$ cat config.mk
export PLATFORM = ihp-sg13g2
export DESIGN_NAME = mult_div_unit
export DESIGN_NICKNAME = d
export VERILOG_FILES = /design/src/rtl/mdu_pkg.sv /design/src/rtl/mdu_step.sv /design/src/rtl/mult_div_unit.sv
export SDC_FILE = /design/constraint.sdc
export NUM_CORES = 1
export LEC_CHECK = 0
export ABC_AREA = 1
export BUFFER_PORTS_ARGS = -buffer_cell sg13g2_buf_4
export CAP_MARGIN = 10
export CELL_PAD_IN_SITES_DETAIL_PLACEMENT = 1
export CELL_PAD_IN_SITES_GLOBAL_PLACEMENT = 1
export CORE_MARGIN = 25
export CORE_UTILIZATION = 40
export DETAILED_ROUTE_END_ITERATION = 8
export PLACE_DENSITY = 0.84
export RECOVER_POWER = 50
export SETUP_SLACK_MARGIN = 0.1
export SYNTH_ARGS = -nofsm -noshare
export SYNTH_HDL_FRONTEND = slang
export SYNTH_SLANG_ARGS = --single-unit
$ cat constraint.sdc
create_clock -name clk -period 4.4 [get_ports clk]
set_input_delay 0.44 -clock clk [delete_from_list [all_inputs] [get_ports clk]]
set_output_delay 0.44 -clock clk [all_outputs]
set_load 0.01 [all_outputs]
$ cat src/rtl/mdu_pkg.sv
// Shared definitions for the iterative multiply/divide unit: op encodings,
// controller states and the iteration count.
package mdu_pkg;

  localparam int ITERS = 32;

  typedef enum logic [1:0] {
    OP_MULT  = 2'b00,
    OP_MULTU = 2'b01,
    OP_DIV   = 2'b10,
    OP_DIVU  = 2'b11
  } op_e;

  typedef enum logic [1:0] {
    S_IDLE = 2'b00,
    S_RUN  = 2'b01,
    S_FIX  = 2'b10
  } state_e;

  function automatic logic op_is_div(input op_e o);
    return (o == OP_DIV) || (o == OP_DIVU);
  endfunction

  function automatic logic op_is_signed(input op_e o);
    return (o == OP_MULT) || (o == OP_DIV);
  endfunction

endpackage

$ cat src/rtl/mdu_step.sv
// One radix-2 iteration on unsigned magnitudes: shift-add multiply or
// restoring shift-subtract divide over the {acc_hi, acc_lo} pair.
module mdu_step (
  input  logic        is_div,
  input  logic [31:0] acc_hi,
  input  logic [31:0] acc_lo,
  input  logic [31:0] operand,
  output logic [31:0] acc_hi_next,
  output logic [31:0] acc_lo_next
);

  logic [32:0] sum;
  logic [32:0] rem_sh;
  logic [32:0] divisor;

  always_comb begin
    sum         = {1'b0, acc_hi} + (acc_lo[0] ? {1'b0, operand} : 33'd0);
    rem_sh      = {acc_hi, acc_lo[31]};
    divisor     = {1'b0, operand};
    acc_hi_next = acc_hi;
    acc_lo_next = acc_lo;
    if (is_div) begin
      // Quotient bits shift into acc_lo as dividend bits shift out of it.
      if (rem_sh >= divisor) begin
        acc_hi_next = 32'(rem_sh - divisor);
        acc_lo_next = {acc_lo[30:0], 1'b1};
      end else begin
        acc_hi_next = rem_sh[31:0];
        acc_lo_next = {acc_lo[30:0], 1'b0};
      end
    end else begin
      acc_hi_next = sum[32:1];
      acc_lo_next = {sum[0], acc_lo[31:1]};
    end
  end

endmodule

$ cat src/rtl/mult_div_unit.sv
// MIPS-style HI/LO multiply/divide unit: 32 iterations on magnitudes, then a
// sign-fix cycle that writes HI/LO and pulses done.
module mult_div_unit
  import mdu_pkg::*;
#(
  parameter int WIDTH = 32
) (
  input  logic             clk,
  input  logic             rst_n,
  input  logic             start,
  input  logic [1:0]       op,
  input  logic [WIDTH-1:0] a,
  input  logic [WIDTH-1:0] b,
  input  logic             hi_we,
  input  logic             lo_we,
  input  logic [WIDTH-1:0] wdata,
  output logic             busy,
  output logic             done,
  output logic             div0,
  output logic [WIDTH-1:0] hi,
  output logic [WIDTH-1:0] lo
);

  state_e      state_q, state_d;
  op_e         op_q, op_d;
  logic [4:0]  cnt_q, cnt_d;
  logic [31:0] acc_hi_q, acc_hi_d;
  logic [31:0] acc_lo_q, acc_lo_d;
  logic [31:0] opb_q, opb_d;
  logic        sign_a_q, sign_a_d;
  logic        sign_b_q, sign_b_d;
  logic [31:0] hi_q, hi_d;
  logic [31:0] lo_q, lo_d;
  logic        busy_q, busy_d;
  logic        done_q, done_d;
  logic        div0_q, div0_d;

  op_e         op_in;
  logic        in_signed;
  logic        in_sa;
  logic        in_sb;
  logic [31:0] step_hi;
  logic [31:0] step_lo;

  logic [63:0] prod_mag;
  logic [63:0] prod_res;
  logic [31:0] quo_res;
  logic [31:0] rem_res;
  logic        by_zero;

  assign op_in     = op_e'(op);
  assign in_signed = op_is_signed(op_in);
  assign in_sa     = in_signed & a[31];
  assign in_sb     = in_signed & b[31];

  mdu_step u_step (
    .is_div      (op_is_div(op_q)),
    .acc_hi      (acc_hi_q),
    .acc_lo      (acc_lo_q),
    .operand     (opb_q),
    .acc_hi_next (step_hi),
    .acc_lo_next (step_lo)
  );

  // Sign correction of the magnitude results; divide-by-zero keeps the
  // sign-restored dividend as remainder and forces an all-ones quotient.
  always_comb begin
    prod_mag = {acc_hi_q, acc_lo_q};
    prod_res = (sign_a_q ^ sign_b_q) ? -prod_mag : prod_mag;
    by_zero  = (opb_q == 32'd0);
    rem_res  = sign_a_q ? -acc_hi_q : acc_hi_q;
    quo_res  = (sign_a_q ^ sign_b_q) ? -acc_lo_q : acc_lo_q;
    if (by_zero) begin
      quo_res = 32'hFFFF_FFFF;
    end
  end

  always_comb begin
    state_d  = state_q;
    op_d     = op_q;
    cnt_d    = cnt_q;
    acc_hi_d = acc_hi_q;
    acc_lo_d = acc_lo_q;
    opb_d    = opb_q;
    sign_a_d = sign_a_q;
    sign_b_d = sign_b_q;
    hi_d     = hi_q;
    lo_d     = lo_q;
    busy_d   = busy_q;
    done_d   = 1'b0;
    div0_d   = 1'b0;
    case (state_q)
      S_IDLE: begin
        if (hi_we) hi_d = wdata;
        if (lo_we) lo_d = wdata;
        if (start) begin
          op_d     = op_in;
          sign_a_d = in_sa;
          sign_b_d = in_sb;
          acc_hi_d = 32'd0;
          acc_lo_d = in_sa ? -a : a;
          opb_d    = in_sb ? -b : b;
          cnt_d    = 5'd0;
          busy_d   = 1'b1;
          state_d  = S_RUN;
        end
      end
      S_RUN: begin
        acc_hi_d = step_hi;
        acc_lo_d = step_lo;
        cnt_d    = cnt_q + 5'd1;
        if (cnt_q == 5'(ITERS - 1)) state_d = S_FIX;
      end
      S_FIX: begin
        if (op_is_div(op_q)) begin
          hi_d   = rem_res;
          lo_d   = quo_res;
          div0_d = by_zero;
        end else begin
          hi_d = prod_res[63:32];
          lo_d = prod_res[31:0];
        end
        done_d  = 1'b1;
        busy_d  = 1'b0;
        state_d = S_IDLE;
      end
      default: begin
        busy_d  = 1'b0;
        state_d = S_IDLE;
      end
    endcase
  end

  always_ff @(posedge clk or negedge rst_n) begin
    if (!rst_n) begin
      state_q  <= S_IDLE;
      op_q     <= OP_MULT;
      cnt_q    <= 5'd0;
      acc_hi_q <= 32'd0;
      acc_lo_q <= 32'd0;
      opb_q    <= 32'd0;
      sign_a_q <= 1'b0;
      sign_b_q <= 1'b0;
      hi_q     <= 32'd0;
      lo_q     <= 32'd0;
      busy_q   <= 1'b0;
      done_q   <= 1'b0;
      div0_q   <= 1'b0;
    end else begin
      state_q  <= state_d;
      op_q     <= op_d;
      cnt_q    <= cnt_d;
      acc_hi_q <= acc_hi_d;
      acc_lo_q <= acc_lo_d;
      opb_q    <= opb_d;
      sign_a_q <= sign_a_d;
      sign_b_q <= sign_b_d;
      hi_q     <= hi_d;
      lo_q     <= lo_d;
      busy_q   <= busy_d;
      done_q   <= done_d;
      div0_q   <= div0_d;
    end
  end

  assign busy = busy_q;
  assign done = done_q;
  assign div0 = div0_q;
  assign hi   = hi_q;
  assign lo   = lo_q;

endmodule

=== Yosys cells after proc, flatten, opt, wreduce, memory -nomap -nowiden ===
Cells that the tools add are included.

* Memories kept: 0
* Output and inout bits: 67
* Bits in latches: 0
* Register bits after elaboration: 174
* Memory bits (writable): 0
* Input port bits: 103
* Memory bits (read-only): 0

* Bitwise logic cells: 4
* Multiply operators: 0
* Equality and inequality tests: 10
* Shifts and indexed selects: 0
* Div/mod/pow operators: 0
* Magnitude comparators: 1
* Multiplexer cells: 31
* Reductions and logical operators: 13
* Add/sub/neg operators: 8

{| class="wikitable"
|+ Operator list
! kind !! number
|-
| 2-to-1 mux 32 bit || 15
|-
| case mux 32 bit (2 select lines) || 4
|-
| negator 32 bit || 4
|-
| 2-to-1 mux 64 bit || 1
|-
| negator 64 bit || 1
|-
| adder 32 x 32 -> 33 bit || 1
|-
| greater-or-equal comparator 33 x 32 -> 1 bit || 1
|-
| zero test 32 bit || 1
|-
| subtractor 32 bit || 1
|-
| AND reduction 2 bit || 6
|-
| case mux 5 bit (2 select lines) || 1
|-
| equality test 2 bit, second input constant || 4
|-
| inequality test 2 bit, second input constant || 4
|-
| adder 5 x 1 -> 5 bit, second input constant || 1
|-
| equality test 5 bit, second input constant || 1
|-
| 2-to-1 mux 1 bit || 5
|-
| 2-to-1 mux 5 bit || 1
|-
| zero test 2 bit || 2
|-
| 2-to-1 mux 2 bit || 2
|-
| case mux 2 bit (2 select lines) || 1
|-
| nonzero test 2 bit || 2
|-
| AND 1 bit || 2
|-
| equality test 2 x 1 -> 1 bit, second input constant || 1
|-
| logical OR 1 bit || 2
|-
| 3 further kinds || 3
|}

=== Longest topological paths before layout ===
Gate-level depths: netlist of run 1.

* Depth in word-level cells: 6
* Mapped depth: 48

=== Cells and area by module ===
Synthesis of run 1 repeated with hierarchy kept, for this count alone.

* Cell total of the unflattened synthesis: 2238
* Area total of the unflattened synthesis: 26260.4 um^2

{| class="wikitable"
|+ By module, submodules not included
! module !! cells an instance !! area each (um^2) !! seq. area each (um^2) !! instances
|-
| mult_div_unit || 1428 || 19220.5 || 8475.1 || 1
|-
| mdu_step || 810 || 7039.9 || 0.0 || 1
|}

=== Worst setup path before layout of run 1 ===
No wires, ideal clock.

* Path type: flip-flop to flip-flop
* Start: register acc_lo_q[1]
* End: register hi_q[27] (netlist: hi[27])
* Setup slack: 996 ps
* Cell stages (with the launch flop): 47
* Arrival time: 3284 ps
* Period minus slack after synthesis: 3404 ps
* Data required time: 4280 ps
* Cells stage by stage: dfrbpq_1 -> buf_8 -> nor3_2 -> nand2_2 -> nor2_2 -> nand2_2 -> nor2_2 -> nand3_1 -> nor2_2 -> nand2_2 -> nor2_2 -> nand2_2 -> nor2_2 -> inv_2 -> nor2_2 -> nand2_2 -> nor2_2 -> nand2_2 -> [... 11 more ...] -> inv_2 -> nor2_2 -> nand2_2 -> nor2_2 -> nand2_2 -> nor2_2 -> nand2_2 -> nand2_2 -> buf_8 -> o21ai_1 -> a21oi_2 -> o21ai_1 -> buf_4 -> nor2_2 -> o21ai_1 -> a21oi_1 -> o21ai_1 -> nand3_1

* Longest elaborated chain between the ends: 4

{| class="wikitable"
|+ Ends and longest elaborated chain
! element !! line !! RTL
|-
| start, declared || mult_div_unit.sv:28 || <nowiki>logic [31:0] acc_lo_q, acc_lo_d;</nowiki>
|-
| start signal, assigned || mult_div_unit.sv:154 || <nowiki>acc_lo_q <= acc_lo_d;</nowiki>
|-
| negator 64 bit || mult_div_unit.sv:69 || <nowiki>prod_res = (sign_a_q ^ sign_b_q) ? -prod_mag : prod_mag;</nowiki>
|-
| 2-to-1 mux 64 bit || mult_div_unit.sv:69 ||
|-
| 2-to-1 mux 32 bit || mult_div_unit.sv:115 || <nowiki>if (op_is_div(op_q)) begin</nowiki>
|-
| case mux 32 bit (2 select lines) || mult_div_unit.sv:92 || <nowiki>case (state_q)</nowiki>
|-
| end signal, assigned || mult_div_unit.sv:158 || <nowiki>hi_q <= hi_d;</nowiki>
|-
| end, declared || mult_div_unit.sv:32 || <nowiki>logic [31:0] hi_q, hi_d;</nowiki>
|}

Every way passes these cells.
A chain may end at the register's enable or synchronous reset.

=== Worst setup path after layout of run 1 ===
* Start: register acc_lo_q[0]
* End: register hi_q[27] (netlist: hi[27])

Same word-level chain as after synthesis.

==> impl_metrics.py, run 1 <==
metrics = {
    "sta": {
        "slew_headroom": 0.765,
        "tns_ns": 0,
        "maxSlewViolCount": 0,
        "fmax_ghz": 0.243,
        "fin_crit_ns": 4.12,
        "setup_viol": 0,
        "period_share": 0.935,
        "drv_fanout": 1,
        "layout_setup_ws_ns": 0.285,
        "hold_violations": 0,
        "worst_slew_pin_slew_ns": 0.589,
        "finClkSkew_ns": 0.0147,
    },
    "synthesis": {
        "synth.cell_area_um2": 25300,
        "ys.flop_type": "dfrbpq_1",
        "synth_common_cells": "nand2_1, a21oi_1, inv_1, o21ai_1, nor2_1",
        "ys_ff_latch": 173,
        "ys_seq_area_frac": 0.335,
        "synth.most_common_cell": "nand2_1",
        "ys_types": 27,
        "yosysTopAreaCell": "dfrbpq_1",
        "synth_nets": 2262,
        "yosys_warnings": 1,
        "synth_top_area_frac": 0.335,
        "synth.area.top_cells": "dfrbpq_1, nand2_1, a21oi_1",
        "synthCells": 2159,
        "synth.avg_cell_area_um2": 11.7,
    },
    "worst_setup_path": {
        "critPathSlowestCell": "dfrbpq_2",
        "critical_path_arrival_ns": 4.37,
        "path_class": "flip-flop to flip-flop",
        "critical_path_required_ns": 4.65,
        "worst_setup_path_start_kind": "flip-flop",
        "max_stage_delay_ns": 0.21,
        "cp_max_fo": 6,
        "crit_path_end_kind": "flip-flop",
        "cpMostUsedCell": "nor2_2",
    },
    "floorplan": {
        "tap-cell-count": 0,
        "coreArea_um2": 62600,
        "dieWidth_um": 302,
        "die-area_um2": 90900,
        "initial_core_util": 0.404,
        "rows": 66,
        "die_height_um": 302,
        "io-pin-count": 170,
    },
    "detailed_routing": {
        "viasPerCell": 6.45,
        "drt_iter0_markers": 915,
        "first_pass_iters": 5,
        "wl_per_cell_um": 31.2,
        "drt_wl_total_um": 75600,
        "postRouteAntennaNets": 0,
        "num_vias": 15600,
        "remaining_drc_errors": 0,
    },
    "place": {
        "dp_slack_ns": 0.298,
        "post-dp-hpwl_um": 62100,
        "port_buffers": 169,
        "gp_congestion": 0.541,
    },
    "clock_tree": {
        "clk_latency_ns": 0.38,
        "path_clk_slew_ns": 0.03,
        "numCtsBuffers": 49,
        "cts_tree": "done",
        "cts_buffer_depth": 3,
        "cts_root_buf": "buf_8",
        "cts_sinks": 173,
        "cts-htree-levels": 5,
    },
    "run": {
        "drv_cap": 0,
    },
    "grt": {
        "antenna_found_initial": 0,
        "grt_pass1_vias": 15900,
        "grt_max_degree": 17,
        "track_usage": 0.107,
        "grt_pass1_wl_um": 113000,
        "grt-ovfl-total": 0,
    },
    "finish": {
        "layout-drive-gt1-share": 0.0846,
        "seqCellArea_um2": 8480,
        "syn2layout_area_growth_pct": 15.1,
        "diodes": 0,
        "n_fill_cell": 4785,
        "nNetsFinal": 2516,
        "multiInputGateArea_um2": 14200,
    },
    "power": {
        "power_density_nw_per_um2": 368,
        "p_leak_nw": 1970,
        "ir_drop_uv": 7020,
    },
    "status": {
        "violations": "fanout limit",
        "outcome": "finished with violations",
    },
    "min_path": {
        "hp-class": "input port to flip-flop",
    },
}
==> registers in the layout, indices dropped and copies added (netlist names) <==
register / count
cnt_q: 5
hi: 32
div0: 1
busy: 1
sign_b_q: 1
sign_a_q: 1
done: 1
lo: 32
acc_hi_q: 32
state_q: 2
opb_q: 32
acc_lo_q: 32
op_q: 1
==> worst paths after layout <==
path	endpoint	cells past startpoint	slack (ns)	start
max reg2reg	hi[27]	43	0.28	acc_lo_q[0]
min reg2reg	lo[21]	2	0.30	lo[21]
max	hi[27]	43	0.28	acc_lo_q[0]
min	opb_q[31]	3	0.25	b[31]
min in group asynchronous	lo[18]	1	0.36	rst_n
max in group asynchronous	hi[18]	6	2.81	rst_n
==> layout by cell type, fill, tap and decap left out <==
cell           instances
and2_1                 5
buf_2                  3
a21o_1                 6
nor4_1                 8
buf_1                260
nand3_1              171
o21ai_1              190
nand2_2               16
a21oi_2                3
buf_16                16
a22oi_1               78
nor3_1                70
nand2_1              342
nor2_2                19
inv_1                246
nand4_1               13
nor2b_1               64
nor3_2                 3
nand3b_1              50
buf_4                102
inv_2                  9
dfrbpq_1             172
a21oi_1              243
xnor2_1               56
nor2_1               175
buf_8                 33
dlygate4sd2_1          9
xor2_1                17
dfrbpq_2               1
nand2b_1              44
==> logic make-up (layout without fill, tap and decap cells) <==
kind of cell	after synthesis	after routing	synth area share
AO/OA/AOI/OAI	520	520	0.193
buffers and inverters	413	678	0.104
flip-flops	173	173	0.335
AND/OR/NAND/NOR	980	980	0.326
XOR/XNOR	73	73	0.0419
==> final cells by class <==
| cell class | count | area share |
|---|---|---|
| inverters | 242 | 0.0458 |
| clock buffers | 49 | 0.0516 |
| repair buffers | 374 | 0.121 |
| flip-flops and latches | 173 | 0.291 |
| multi-input cells | 1573 | 0.488 |
| clock inverters | 13 | 0.00243 |
==> worst max-delay path, delay by kind of cell, from the launching register on <==
kind            cells  cell delay, ns
buf+inv             6            0.34
simple gates       32            2.94
flops               1            0.21
compound gates      5            0.51
==> routing by layer <==
metal,routed length (um),global-route usage,vias up
Metal5,24,0,-
Metal4,2560,0.000521,6
Metal3,38200,0.193,451
Metal2,34900,0.236,7407
Metal1,-,-,7769
==> what timing repair did <==
action,4_1_cts,5_1_grt
resized for setup,0,1
hold buffers,0,0
setup buffers,0,38
setup endpoints to repair,0,19
==> per-stage QoR <==
step	cells	total power (W)	cell area [um2]	hold slack [ns]	utilization
5_1_grt	2424	0.0115	29100	0.235	0.465
4_1_cts	2386	0.0107	29300	0.238	0.467
3_5_place_dp	2324	0.00906	27700	0.295	0.442
3_3_place_gp	2324	0.00883	27700	0.283	0.442
6_report	2424	0.0107	29100	0.247	0.465
2_1_floorplan	2159	0.00730	25300	0.271	-
==> power breakdown <==
part           switching (W)  internal (W)  total, W
Combinational        0.00337       0.00189   0.00527
Clock               0.000558       0.00109   0.00165
Sequential          0.000564       0.00324   0.00380
Total                0.00449       0.00622    0.0107
(Power assumes the default switching activity.)
==> run 2, diff against run 1 <==
==> constraint.sdc (replaced) <==
create_clock -name clk -period 5.3 [get_ports clk]
set_input_delay 0.53 -clock clk [delete_from_list [all_inputs] [get_ports clk]]
set_output_delay 0.53 -clock clk [all_outputs]
set_load 0.005 [all_outputs]
==> run 2 against run 1 <==
Net effect: critical endpoint is now hi[30]; routed wire length fell by 0.73%; non-clock buffer count fell by 43; the run still ends with fanout limit unresolved; die area did not move.
==> impl_metrics.py, run 2 (synthesized netlist as in run 1, its figures left out) <==
metrics = {
    "worst_setup_path": {
        "critical_path_arrival_ns": 4.53,
        "path_depth": 43,
        "critical_path_required_ns": 5.55,
        "reg2reg_to": "hi[30]",
        "cpLargestDelayFamily": "simple AND/OR/NAND/NOR gates",
        "crit_end": "hi[30]",
        "worst_setup_path_start_kind": "flip-flop",
        "rrSetupSlack_ns": 1.01,
        "r2r-start": "acc_lo_q[0]",
        "setup.worst_path.start": "acc_lo_q[0]",
        "path_class": "flip-flop to flip-flop",
        "cpMostUsedCell": "nor2_2",
        "crit_path_end_kind": "flip-flop",
        "critPathSlowestCell": "o21ai_1",
        "cp_num_buf_inv": 6,
        "max_stage_delay_ns": 0.32,
        "reg2reg_depth": 43,
        "cp_max_fo": 8,
    },
    "sta": {
        "slew_headroom": 0.756,
        "finClkSkew_ns": 0.00962,
        "period_share": 0.809,
        "maxSlewViolCount": 0,
        "worst_slew_pin_slew_ns": 0.612,
        "fin_crit_ns": 4.29,
        "hold_violations": 0,
        "drv_fanout": 1,
        "tns_ns": 0,
        "setup_viol": 0,
        "grt_setup_unrepaired": "no",
        "fmax_ghz": 0.233,
    },
    "run": {
        "drv_cap": 0,
    },
    "power": {
        "p_leak_nw": 1980,
        "power_density_nw_per_um2": 305,
        "p_total_w": 0.00888,
        "ir_drop_uv": 10200,
    },
    "clock_tree": {
        "ctsHoldBuffers": 0,
        "cts_buffer_depth": 3,
        "numCtsBuffers": 49,
        "cts_sinks": 173,
        "cts_resized": 0,
        "clk_latency_ns": 0.38,
        "cts_tree": "done",
        "cts-htree-levels": 5,
        "cts_root_buf": "buf_8",
        "path_clk_slew_ns": 0.03,
        "cts_setup_buffers": 0,
    },
    "grt": {
        "grt-ovfl-total": 0,
        "grt_pass1_vias": 15800,
        "grt_max_degree": 17,
        "grt_pass1_wl_um": 113000,
        "antenna_found_initial": 0,
        "track_usage": 0.107,
    },
    "finish": {
        "layout-drive-gt1-share": 0.0840,
        "mostFrequentLayoutCell": "nand2_1",
        "syn2layout_area_growth_pct": 15.1,
        "layout_common_cells": "nand2_1, inv_1, a21oi_1, o21ai_1, buf_1",
        "nNetsFinal": 2473,
        "diodes": 0,
        "fin_area_um2": 29100,
    },
    "detailed_routing": {
        "drt_iter0_markers": 940,
        "drt-metal2-wl_um": 35000,
        "first_pass_iters": 5,
        "wl_metal4_um": 2140,
        "viasPerCell": 6.44,
        "routed.top_layer": "Metal5",
        "remaining_drc_errors": 0,
        "wl_per_cell_um": 31.5,
        "postRouteAntennaNets": 0,
        "wl_metal3_um": 37800,
        "num_vias": 15300,
        "drt_wl_total_um": 75100,
    },
    "place": {
        "post-dp-hpwl_um": 62200,
        "port_buffers": 169,
        "gp_congestion": 0.539,
        "place_area_um2": 27700,
    },
    "floorplan": {
        "coreArea_um2": 62600,
        "die_height_um": 302,
        "initial_core_util": 0.404,
        "die-area_um2": 90900,
        "dieWidth_um": 302,
        "tap-cell-count": 0,
        "io-pin-count": 170,
        "rows": 66,
    },
    "status": {
        "violations": "fanout limit",
        "outcome": "finished with violations",
    },
    "min_path": {
        "hp-class": "flip-flop to flip-flop",
    },
}
[run 2: changes by cell type in the layout (fill, tap and decap cells not counted)]
cell / before / now
buf_1: 260 / 176
dfrbpq_1: 172 / 173
dfrbpq_2: 1 / 0
buf_4: 102 / 101
buf_2: 3 / 0
dlygate4sd2_1: 9 / 54
[run 2: power breakdown]
part,total [W],internal [W],switching [W]
Clock,0.00137,0.000904,0.000469
Sequential,0.00316,0.00269,0.000467
Combinational,0.00435,0.00160,0.00275
[run 2: worst register-to-register path: cells and delay by family, from the launching register on]
kind / cells / stage delay [ns]
AOI/OAI and AO/OA: 4 / 0.55
buffers and inverters: 6 / 0.32
DFF: 1 / 0.26
and+or+nand+nor: 33 / 3.04
[run 2: per-layer routing]
metal   GRT usage  vias up
Metal1          -     7675
Metal2      0.238     7259
Metal3      0.194      384
Metal4   0.000331        6
Metal5          0        -
[run 2: how the worst min path moves through the flow]
stage	from	endpoint	cells past startpoint
finish	lo[14]	lo[14]	2
global route	op[1]	op_q[1]	3
CTS	op[1]	op_q[1]	3
detailed placement	cnt_q[3]	cnt_q[3]	2
global placement	cnt_q[3]	cnt_q[3]	2
floorplan	cnt_q[3]	cnt_q[3]	2
[run 2: area by class of cell]
class	count	area (um2)
repair buffers	331	3530
inverters	242	1330
multi-input cells	1573	14200
clock buffers	49	1500
flip-flops and latches	173	8480
clock inverters	13	70.8
fillers	4727	33500
[run 2: through the flow]
stage / cells / hold slack (ns) / utilization / worst slack (ns)
2_1_floorplan: 2159 / 0.271 / - / 1.90
3_3_place_gp: 2319 / 0.284 / 0.442 / 1.45
3_5_place_dp: 2319 / 0.293 / 0.442 / 1.06
4_1_cts: 2381 / 0.299 / 0.467 / 1.10
5_1_grt: 2381 / 0.291 / 0.465 / 0.544
6_report: 2381 / 0.294 / 0.465 / 1.01
==> run 3, diff against run 2 <==
==> constraint.sdc (replaced) <==
create_clock -name clk -period 4.3 [get_ports clk]
set_input_delay 0.43 -clock clk [delete_from_list [all_inputs] [get_ports clk]]
set_output_delay 0.43 -clock clk [all_outputs]
set_load 0.005 [all_outputs]
==> run 3 against run 2 <==
Net effect: the run still ends with fanout limit unresolved; clock-buffer cell count did not move; sequential share of layout area shrank 0.29 points; setup slack lost 0.69 ns; sequential power is 23% higher; largest power group unchanged.
==> impl_metrics.py, run 3 (synthesized netlist as in run 1, its figures left out) <==
metrics = {
    "finish": {
        "mostFrequentLayoutCell": "nand2_1",
        "diodes": 0,
        "fin_area_um2": 29400,
        "layout_common_cells": "nand2_1, inv_1, a21oi_1, buf_1, o21ai_1",
        "finalNonFillerCells": 2421,
        "nNetsFinal": 2513,
        "n_fill_cell": 4753,
        "layout-drive-gt1-share": 0.0847,
        "syn2layout_area_growth_pct": 16.3,
    },
    "power": {
        "p_comb_frac": 0.494,
        "p_total_w": 0.0110,
        "ir_drop_uv": 11500,
        "p_clk_frac": 0.154,
        "p_seq_frac": 0.353,
        "power_density_nw_per_um2": 375,
        "p_leak_nw": 1950,
        "intPower_w": 0.00644,
        "p_sw_frac": 0.416,
        "power_switching_w": 0.00458,
    },
    "worst_setup_path": {
        "worst_setup_path_start_kind": "flip-flop",
        "path_class": "flip-flop to flip-flop",
        "critical_path_arrival_ns": 4.24,
        "cp_max_fo": 7,
        "crit_path_end_kind": "flip-flop",
        "cpMostUsedCell": "nor2_2",
        "rrSetupSlack_ns": 0.32,
        "critical_path_required_ns": 4.56,
        "max_stage_delay_ns": 0.21,
        "critPathSlowestCell": "dfrbpq_2",
    },
    "sta": {
        "layout_setup_ws_ns": 0.319,
        "period_share": 0.926,
        "worst_slew_pin_slew_ns": 0.574,
        "tns_ns": 0,
        "finClkSkew_ns": 0.00994,
        "drv_fanout": 1,
        "slew_headroom": 0.771,
        "fin_crit_ns": 3.98,
        "fmax_ghz": 0.251,
        "maxSlewViolCount": 0,
        "hold_violations": 0,
        "setup_viol": 0,
    },
    "min_path": {
        "hp-class": "input port to flip-flop",
    },
    "run": {
        "drv_cap": 0,
    },
    "detailed_routing": {
        "drt_iter0_markers": 1113,
        "first_pass_iters": 5,
        "remaining_drc_errors": 0,
        "drt_wl_total_um": 77100,
        "postRouteAntennaNets": 0,
        "viasPerCell": 6.53,
        "wl_per_cell_um": 31.8,
        "num_vias": 15800,
    },
    "clock_tree": {
        "ctsHoldBuffers": 0,
        "numCtsBuffers": 49,
        "cts_root_buf": "buf_8",
        "cts_tree": "done",
        "cts_sinks": 173,
        "clk_latency_ns": 0.38,
        "cts-htree-levels": 5,
        "path_clk_slew_ns": 0.03,
        "cts_buffer_depth": 3,
    },
    "grt": {
        "track_usage": 0.108,
        "grt_pass1_vias": 16000,
        "grt_use_metal4": 0.00265,
        "grt-ovfl-total": 0,
        "busiest_layer": "Metal2",
        "grt_pass1_wl_um": 114000,
        "use_metal3": 0.196,
        "grt_max_degree": 17,
        "use_metal2": 0.239,
        "antenna_found_initial": 0,
    },
    "place": {
        "place_area_um2": 27700,
        "post-dp-hpwl_um": 62900,
        "port_buffers": 169,
        "placed_cells_incl_taps": 2326,
        "dp_slack_ns": 0.183,
        "gp_congestion": 0.542,
    },
    "floorplan": {
        "coreArea_um2": 62600,
        "die-area_um2": 90900,
        "rows": 66,
        "tap-cell-count": 0,
        "die_height_um": 302,
        "initial_core_util": 0.404,
        "dieWidth_um": 302,
        "io-pin-count": 170,
    },
    "status": {
        "violations": "fanout limit",
        "outcome": "finished with violations",
    },
}
## run 3: changes by cell type in the layout (fill, tap and decap cells not counted)
cell,before,now
nand2_1,342,341
buf_1,176,217
nor3_2,3,5
nor3_1,70,68
dfrbpq_1,173,171
dlygate4sd2_1,54,53
dfrbpq_2,0,2
nand2_2,16,17
## run 3: layout make-up
| class | count | area (um2) | area share |
|---|---|---|---|
| Clock buffer | 49 | 1500 | 0.0511 |
| Inverter | 242 | 1330 | 0.0453 |
| Multi-Input combinational cell | 1573 | 14200 | 0.484 |
| Clock inverter | 13 | 70.8 | 0.00240 |
| Timing Repair Buffer | 371 | 3810 | 0.129 |
| Sequential cell | 173 | 8480 | 0.288 |
## run 3: worst paths after layout
kind,cells past startpoint,end,from
hold reg to reg,2,lo[4],lo[4]
min in group asynchronous,1,acc_lo_q[25],rst_n
hold / removal,3,op_q[1],op[1]
max in group asynchronous,6,hi[4],rst_n
setup reg to reg,43,hi[27],acc_lo_q[2]
setup / recovery,43,hi[27],acc_lo_q[2]
## run 3: layer usage
layer | routed length, um | vias to the layer above
Metal1 | - | 7749
Metal2 | 34800 | 7482
Metal3 | 38300 | 567
Metal4 | 3740 | 18
Metal5 | 181 | -
## run 3: what timing repair did
action                                  in CTS  in global routing
resized for setup                            0                  5
setup buffers                                0                 33
endpoints found under the setup margin       0                 28
## run 3: metrics by stage
stage / utilization / hold WS (ns)
after floorplan: - / 0.271
after CTS: 0.467 / 0.205
after global placement: 0.442 / 0.282
after detailed placement: 0.442 / 0.291
final: 0.470 / 0.229
after global routing: 0.470 / 0.200
## run 3: power groups by stage
stage	Clock [W]	Combinational, W	Sequential (W)
2_1_floorplan	0	0.00391	0.00350
3_3_place_gp	0	0.00509	0.00389
3_5_place_dp	0	0.00531	0.00392
4_1_cts	0.00169	0.00537	0.00391
5_1_grt	0.00177	0.00605	0.00396
6_report	0.00169	0.00544	0.00389
## run 3: worst max-delay path: cells and delay by family, from the launching register on
kind,cells,cell delay [ns]
buf+inv,5,0.23
simple gates,32,2.79
flops,1,0.21
compound gates,6,0.63
